===== config.mk =====
export PLATFORM = asap7
export DESIGN_NAME = apb_regfile_slave
export DESIGN_NICKNAME = d
export VERILOG_FILES = /design/src/rtl/apb_regfile_slave.sv
export SDC_FILE = /design/constraint.sdc
export NUM_CORES = 1
export LEC_CHECK = 0
export BUFFER_PORTS_ARGS = -buffer_cell BUFx2_ASAP7_75t_R
export CAP_MARGIN = 10
export CORE_MARGIN = 0.75
export CORE_UTILIZATION = 52
export CORNER = TC
export CTS_CLUSTER_SIZE = 30
export DETAILED_ROUTE_END_ITERATION = 8
export PLACE_DENSITY = 0.85
export SYNTH_ARGS = -nofsm -noshare
export SYNTH_HDL_FRONTEND = slang
export SYNTH_SLANG_ARGS = --single-unit

===== constraint.sdc =====
# times in ps, capacitances in fF
create_clock -name pclk -period 324 [get_ports pclk]
set_input_delay 16.2 -clock pclk [delete_from_list [all_inputs] [get_ports pclk]]
set_output_delay 16.2 -clock pclk [all_outputs]
set_load 2 [all_outputs]

===== src/rtl/apb_regfile_slave.sv =====
// APB register-file slave with byte strobes, wait states,
// read-only status registers and PSLVERR on bad accesses.
module apb_regfile_slave #(
  parameter int ADDR_W      = 32,
  parameter int DATA_W      = 32,
  parameter int NUM_REGS    = 8,
  parameter int WAIT_CYCLES = 1,
  parameter logic [NUM_REGS-1:0] RO_MASK = NUM_REGS'('h80),
  parameter logic [DATA_W-1:0]   RST_VAL = '0
) (
  input  logic                       pclk,
  input  logic                       preset_n,
  input  logic                       psel_i,
  input  logic                       penable_i,
  input  logic [ADDR_W-1:0]          paddr_i,
  input  logic                       pwrite_i,
  input  logic [DATA_W-1:0]          pwdata_i,
  input  logic [DATA_W/8-1:0]        pstrb_i,
  output logic [DATA_W-1:0]          prdata_o,
  output logic                       pready_o,
  output logic                       pslverr_o,
  input  logic [NUM_REGS*DATA_W-1:0] ro_data_i,
  output logic [NUM_REGS*DATA_W-1:0] regs_o
);

  localparam int IDX_W = $clog2(NUM_REGS);
  localparam int NB    = DATA_W / 8;

  typedef enum logic {IDLE, ACCESS} state_t;

  state_t            state_q;
  logic [3:0]        cnt_q;
  logic [IDX_W-1:0]  idx_q;
  logic              wr_q;
  logic              oor_q;
  logic              err_q;
  logic [DATA_W-1:0] regs_q [NUM_REGS];

  logic [IDX_W-1:0]  idx_d;
  logic              oor_d;
  logic              setup;
  logic              done;
  logic              wr_en;
  logic [DATA_W-1:0] rd_word;
  logic              unused_addr;

  assign idx_d       = paddr_i[IDX_W+1:2];
  assign oor_d       = |paddr_i[ADDR_W-1:IDX_W+2];
  assign unused_addr = ^paddr_i[1:0];
  assign setup       = psel_i & ~penable_i;
  assign pready_o    = (state_q == ACCESS) && (cnt_q == 4'd0);
  assign done        = pready_o & psel_i & penable_i;
  assign wr_en       = done & wr_q & ~err_q;
  assign pslverr_o   = pready_o & err_q;

  // Transfer sequencing: latch the request at setup, count wait states
  always_ff @(posedge pclk or negedge preset_n) begin
    if (!preset_n) begin
      state_q <= IDLE;
      cnt_q   <= 4'd0;
      idx_q   <= '0;
      wr_q    <= 1'b0;
      oor_q   <= 1'b0;
      err_q   <= 1'b0;
    end else begin
      unique case (state_q)
        IDLE: begin
          if (setup) begin
            state_q <= ACCESS;
            cnt_q   <= 4'(WAIT_CYCLES);
            idx_q   <= idx_d;
            wr_q    <= pwrite_i;
            oor_q   <= oor_d;
            err_q   <= oor_d | (pwrite_i & RO_MASK[idx_d]);
          end
        end
        ACCESS: begin
          if (!psel_i || done)
            state_q <= IDLE;
          else if (cnt_q != 4'd0)
            cnt_q <= cnt_q - 4'd1;
        end
      endcase
    end
  end

  // Register storage: commit strobed byte lanes on a clean write
  always_ff @(posedge pclk or negedge preset_n) begin
    if (!preset_n) begin
      for (int i = 0; i < NUM_REGS; i++)
        regs_q[i] <= RST_VAL;
    end else if (wr_en) begin
      for (int b = 0; b < NB; b++)
        if (pstrb_i[b])
          regs_q[idx_q][b*8 +: 8] <= pwdata_i[b*8 +: 8];
    end
  end

  // Read data: status slice for RO regs, storage otherwise
  always_comb begin
    rd_word = regs_q[idx_q];
    if (RO_MASK[idx_q])
      rd_word = ro_data_i[int'(idx_q)*DATA_W +: DATA_W];
  end

  assign prdata_o = (pready_o && !oor_q) ? rd_word : '0;

  for (genvar g = 0; g < NUM_REGS; g++) begin : g_regs
    assign regs_o[g*DATA_W +: DATA_W] = regs_q[g];
  end

endmodule


* Yosys cells after proc, flatten, opt, wreduce, memory -nomap -nowiden *
Memories as Yosys holds them, arrays and structs flattened.
Cells that the tools add are included.

word-level totals
  register bits after elaboration = 267
  logic and storage cells = 81
  bits in writable memories = 0
  bits in latches = 0
  memories = 2
  input port bits = 329
  output and inout port bits = 290
  ROM bits = 16

operators by class
  mux-type cells = 33
  $lt $le $gt $ge = 4
  shifts and indexed selects = 1
  reduce and logical (&&, ||, !) cells = 11
  bitwise logic cells = 12
  $mul = 0
  div/mod/pow operators = 0
  equality and inequality tests = 3
  add/sub/neg operators = 1

memories
  name              depth  bits a word  rd ports  clocked after memory_dff  wr ports  line  source
  (name not given)  8      1            1         0                         0         102   if (RO_MASK[idx_q])
  (name not given)  8      1            1         0                         0         74    err_q <= oor_d | (pwrite_i & RO_MASK[idx_d]);

operators with widths
  cell                 count
  $mux 256             7
  $bwmux 256           4
  $demux 32 s3         4
  $shiftx 256x9->32    1
  $mux 32              5
  $bmux 32 s3          1
  $reduce_or 27->1     1
  $mux 24              1
  $mux 16              1
  $mux 4               3
  $lt 3x4->1 const B   2
  $mux 8               1
  $pmux 4 s2           1
  $and 1x1->1          7
  $ge 4x4->1 const B   1
  $logic_not 4->1      1
  $lt 4x1->1 const B   1
  $mux 1               4
  $ne 2x2->1 const B   2
  $not 3->4            1
  $reduce_bool 4->1    1
  $sub 4x1->4 const B  1
  $logic_and 1x1->1    3
  $not 1->1            3
  7 further kinds      8

* Longest topological paths before layout *
  depth after elaboration = 16
  depth in mapped cells = 7
  mapped depth without buffers = 4

* Least setup slack after synthesis *
OpenSTA, ideal clock, no wires.

  path kind = reg2reg
  from = reg cnt_q[1]
  to = reg regs_q (netlist bit regs_o[160])
  setup slack = 44.2 ps
  buffers on the path = 2
  period minus slack after synthesis = 279.8 ps
  data required time = 305.1 ps
  library setup time = 18.9 ps
  cell stages (with the launch flop) = 7
  arrival time = 260.9 ps
  path through = DFFASRHQNx1 -> AND4x1 -> AND5x2 -> BUFx6f -> BUFx3 -> AO21x1 -> OA21x2

on the way
  cells in the longest elaborated chain, start to end = 6

RTL lines
  what                             line  source
  from (decl)                      32    logic [3:0] cnt_q;
  from (signal assigned)           70    cnt_q <= 4'(WAIT_CYCLES);
  from (signal assigned)           81    cnt_q <= cnt_q - 4'd1;
  $logic_not 4->1                  51    assign pready_o = (state_q == ACCESS) && (cnt_q == 4'd0);
  $logic_and 1x1->1                51
  $and 1x1->1 (2 in a row)         52    assign done = pready_o & psel_i & penable_i;
  $and 1x1->1 (2 in a row)         53    assign wr_en = done & wr_q & ~err_q;
  to (signal, indexed assignment)  95    regs_q[idx_q][b*8 +: 8] <= pwdata_i[b*8 +: 8];
  to (decl)                        37    logic [DATA_W-1:0] regs_q [NUM_REGS];

No other way between the ends.
A chain may end at the register's enable or synchronous reset.

* Worst setup path after layout *
  from = reg idx_q[1]
  to = out prdata_o[17]

on the way
  cells in the longest elaborated chain, start to end = 6
  elaborated cells on any way between the ends = 9
  classes of those cells = 1 x shift; 6 x mux; 1 x bitwise; 1 x memory

RTL lines
  what                                                                       line  source
  from (decl)                                                                33    logic [IDX_W-1:0] idx_q;
  from (signal assigned)                                                     71    idx_q <= idx_d;
  parallel branches: the longest is 4 deep, another holds $shiftx 256x9->32  --
  $mux 32 (*)                                                                102
  $mux 32 (*)                                                                106   assign prdata_o = (pready_o && !oor_q) ? rd_word : '0;
  to (decl)                                                                  19    output logic [DATA_W-1:0] prdata_o,

Every way passes the cells marked *. The select of a mux whose other input is x is not followed.

==> results.txt <==
The transition time of the tightest slew-check pin is 261 ps. The iteration count of the initial detailed-routing pass came out at 4. The number of inserted filler cells in the final layout came out at 1,923. Cells fill 71.3% of the core in the end. The total area inside the core boundary comes to 411 um2. For this run, global-route usage on M4 was measured as 5.93%. The total standard cell area after synthesis came out at 215 um2. The number of antenna cells inserted is 0. The site row count came out at 75. The power density over the cells is 6800 nW/um2. The wire length on M2 came out at 2050 um. The area of all sequential standard cells is 101 um2.

The M3 layer usage reported by global route came out at 38.1%. The endpoint of the worst-slack reg-to-reg timing path is regs_o[6]. The number of ports placed on the die boundary is 619. Between clock sinks in the finished design, the worst skew comes to 6.90 ps. The final routed wirelength across all metal layers is 7410 um. The global-route M2 utilization is 40.1%. The cell area after layout came out at 293 um2. The global-route wire length before repair is 10,800 um.

The busiest metal layer after global routing is M2. The share of the cycle needed by the critical path after routing is 120%. The net count reported at finish came out at 2,815.

The TritonCTS buffer count is 31. The multi-input gate area in the final layout is 95.1 um2. In this run the biggest area consumer among cell types represents 47.1% of the synthesized area.

The number of clock sinks came out at 267. The maximum number of pins on one net before global-route repair came out at 77. The final weighted congestion of routability-driven global placement is 0.600. The tightest hold margin came out at 7.74 ps.

In this run, the number of DRC markers left after iteration 0 of detailed routing was 476. The cell area after placement came out at 258 um2. The number of cells produced by synthesis is 1,571. The synthesized area divided by synthesized cell count came out at 0.137 um2.

The area added between synthesis and finish came out at 36.4%. For flop-to-flop paths, the worst setup slack is -0.9 ps. The critical path data required time is 308 ps. The detailed-route DRC error count came out at 0. The total overflow left after global routing is 0. The most critical setup path has its endpoint at prdata_o[17]. The clock transition at the register clock pins on the worst setup and hold paths after CTS is 16 ps. The time the worst path needs with I/O delays and setup came out at 387 ps. The worst setup slack after placement is 12.0 ps. The worst setup path is launched from a register. The analysis attributes to cell leakage a power of 276 nW.

The run finished, with violations left. The flip-flop and latch count after synthesis came out at 267. The worst setup path is captured at an output pin.

The via count normalized by instance count is 7.68. The vertical extent of the die came out at 21.8 um. In this run, distinct cell masters in the synthesized netlist total 32. The synthesized design spends more area on one cell type than any other, namely DFFASRHQNx1_ASAP7_75t_R. The die covers 477 um2. Sequential elements use 47.1% of the synthesized area.

The tool flagged a number of max-cap violations equal to 0. After synthesis, the share of flip-flops with an asynchronous set or reset is 100%. Setup repair after global routing could not meet its margin everywhere. The final-report max-slew violation count was 0. The headroom to the max-slew limit is 18.5%.

The top flip-flop cell by instance count after synthesis is DFFASRHQNx1_ASAP7_75t_R. The share of final-layout standard cells stronger than drive strength 1 came out at 47.2%. The checks that failed: negative setup slack. In this run the worst path has a maximum fanout of 6.

The maximum clock frequency came out at 2.58 GHz. The tightest min-delay check is of the in2reg type. Data arrives at the worst endpoint at 371 ps. Ranked by total cell area, the synthesized netlist is headed by DFFASRHQNx1_ASAP7_75t_R, OA21x2_ASAP7_75t_R, AO21x1_ASAP7_75t_R. The TritonCTS clock tree is built.

The count of input and output buffers came out at 392. By count the netlist is led by AO21x1_ASAP7_75t_R, OA21x2_ASAP7_75t_R, INVx1_ASAP7_75t_R. The number of failing hold endpoints at the final stage came out at 0. The vias after detailed routing came out at 20,400. The aggregate global-route resource usage came out at 18.1%.

The half-perimeter wire length after placement is 4810 um. The count of antenna-violating nets left after detailed routing is 0. In this run the number of H-tree levels came out at 1. The cell sitting at the root of the clock tree is a BUFx4_ASAP7_75t_R. The critical path in this run is classified as reg2out. The amount of wire on M3 after detailed routing came out at 3700 um. The clock latency of the later-clocked register in the worst-skew pair came out at 106 ps. Across the VDD grid, the largest voltage drop is 3450 uV. The buffer levels on the longest clock path is 3. The startpoint of the worst setup timing path is idx_q[1]. The M4 wirelength from detailed routing came out at 1350 um.

The least setup slack across all paths after layout is -63.3 ps. The startpoint of the lowest-slack register-to-register path is cnt_q[3]. The number of setup violations in the final report came out at 37. The average detailed-routed wire length per instance came out at 2.79 um. The number of global-route vias before repair is 18,600. The die outline width came out at 21.8 um. For the worst flop-to-flop path, the logic depth is 7. The number of warnings reported in the yosys synthesis log is 1. The initial core utilization came out at 52.3%.
-- cell usage in the layout, fill, tap and decap left out, types with 6 or more instances in the layout --
| cell type | n |
|---|---|
| BUFx2_ASAP7_75t_R | 568 |
| AO21x1_ASAP7_75t_R | 305 |
| OA21x2_ASAP7_75t_R | 305 |
| INVx1_ASAP7_75t_R | 268 |
| DFFASRHQNx1_ASAP7_75t_R | 267 |
| TIEHIx1_ASAP7_75t_R | 267 |
| BUFx3_ASAP7_75t_R | 92 |
| BUFx8_ASAP7_75t_R | 37 |
| BUFx6f_ASAP7_75t_R | 36 |
| OAI21x1_ASAP7_75t_R | 34 |
| OR3x1_ASAP7_75t_R | 29 |
| NAND2x1_ASAP7_75t_R | 28 |
| OA211x2_ASAP7_75t_R | 27 |
| AND2x2_ASAP7_75t_R | 23 |
| NOR2x1_ASAP7_75t_R | 22 |
| AND4x1_ASAP7_75t_R | 22 |
| AND3x1_ASAP7_75t_R | 21 |
| AOI21x1_ASAP7_75t_R | 20 |
| NAND2x2_ASAP7_75t_R | 14 |
| OA222x2_ASAP7_75t_R | 14 |
| BUFx12f_ASAP7_75t_R | 14 |
| OAI22x1_ASAP7_75t_R | 11 |
| OR4x1_ASAP7_75t_R | 11 |
| OA31x2_ASAP7_75t_R | 9 |
| BUFx10_ASAP7_75t_R | 8 |
| AO32x1_ASAP7_75t_R | 6 |
-- per-layer routing --
layer | vias up | share of wire (%)
M7 | - | 0
M6 | 0 | 0.027
M5 | 4 | 4.3
M4 | 382 | 18
M3 | 2368 | 50
M2 | 10700 | 28
M1 | 6946 | -
-- flip-flops by register name (all words and copies together) (netlist names) --
register / count
state_q: 1
oor_q: 1
regs_o: 256
wr_q: 1
cnt_q: 4
err_q: 1
idx_q: 3
-- what timing repair did --
item / CTS / global route
setup buffers: 25 / 30
gates cloned: 14 / 1
setup endpoints to repair: 32 / 90
hold buffers: 189 / 2
gates resized for setup: 96 / 32
pin swaps: 24 / 18
endpoints found under the hold margin: 534 / 1
-- cell type report --
class	instances	area share [%]
well taps	150	1.49
flip-flops and latches	267	34.5
repair buffers	713	20.8
tie cells	267	3.98
clock buffers	55	2.74
multi-input cells	937	32.4
inverters	269	4.02
clock inverters	1	0.0298
-- worst max-delay path, cell delays in order, from the launching register on --
cell                     delay, ps
DFFASRHQNx1_ASAP7_75t_R         75
BUFx10_ASAP7_75t_R              36
BUFx12f_ASAP7_75t_R             19
NAND2x2_ASAP7_75t_R             16
OA33x2_ASAP7_75t_R              38
OA211x2_ASAP7_75t_R             38
AOI21x1_ASAP7_75t_R             16
BUFx3_ASAP7_75t_R               22
-- per-stage QoR --
stage               power (mW)  setup TNS, ps  instances
floorplan                0.866              0       1837
global route              2.04          -2235       2659
global placement         0.998              0       2343
finish                    1.99          -1799       2659
CTS                       1.95          -1733       2626
detailed placement        1.00              0       2343
-- cells by family (layout without fill, tap and decap cells) --
| kind of cell | Yosys count | in the layout | synth area share [%] |
|---|---|---|---|
| compound gates | 746 | 746 | 35.4 |
| buf+inv | 366 | 1038 | 9.28 |
| flops | 267 | 267 | 47.1 |
| simple gates | 191 | 191 | 8.19 |
| other cells | 1 | 267 | 0.0204 |
-- how the worst min path moves through the flow --
stage / cells past startpoint / slack [ps] / startpoint / endpoint
2_1_floorplan: 0 / -5 / preset_n / cnt_q[0]
3_3_place_gp: 1 / 27 / preset_n / regs_o[231]
3_5_place_dp: 1 / 29 / preset_n / regs_o[231]
4_1_cts: 6 / 0.8 / paddr_i[2] / err_q
5_1_grt: 7 / 2 / penable_i / cnt_q[3]
6_report: 7 / 8 / penable_i / cnt_q[3]
-- where the power goes --
| group | switching, mW | total (mW) | internal [mW] |
|---|---|---|---|
| registers | 0.00566 | 0.549 | 0.544 |
| logic | 0.360 | 0.633 | 0.273 |
| clock network | 0.353 | 0.812 | 0.458 |
No activity file was read; power rests on OpenSTA's default activity.
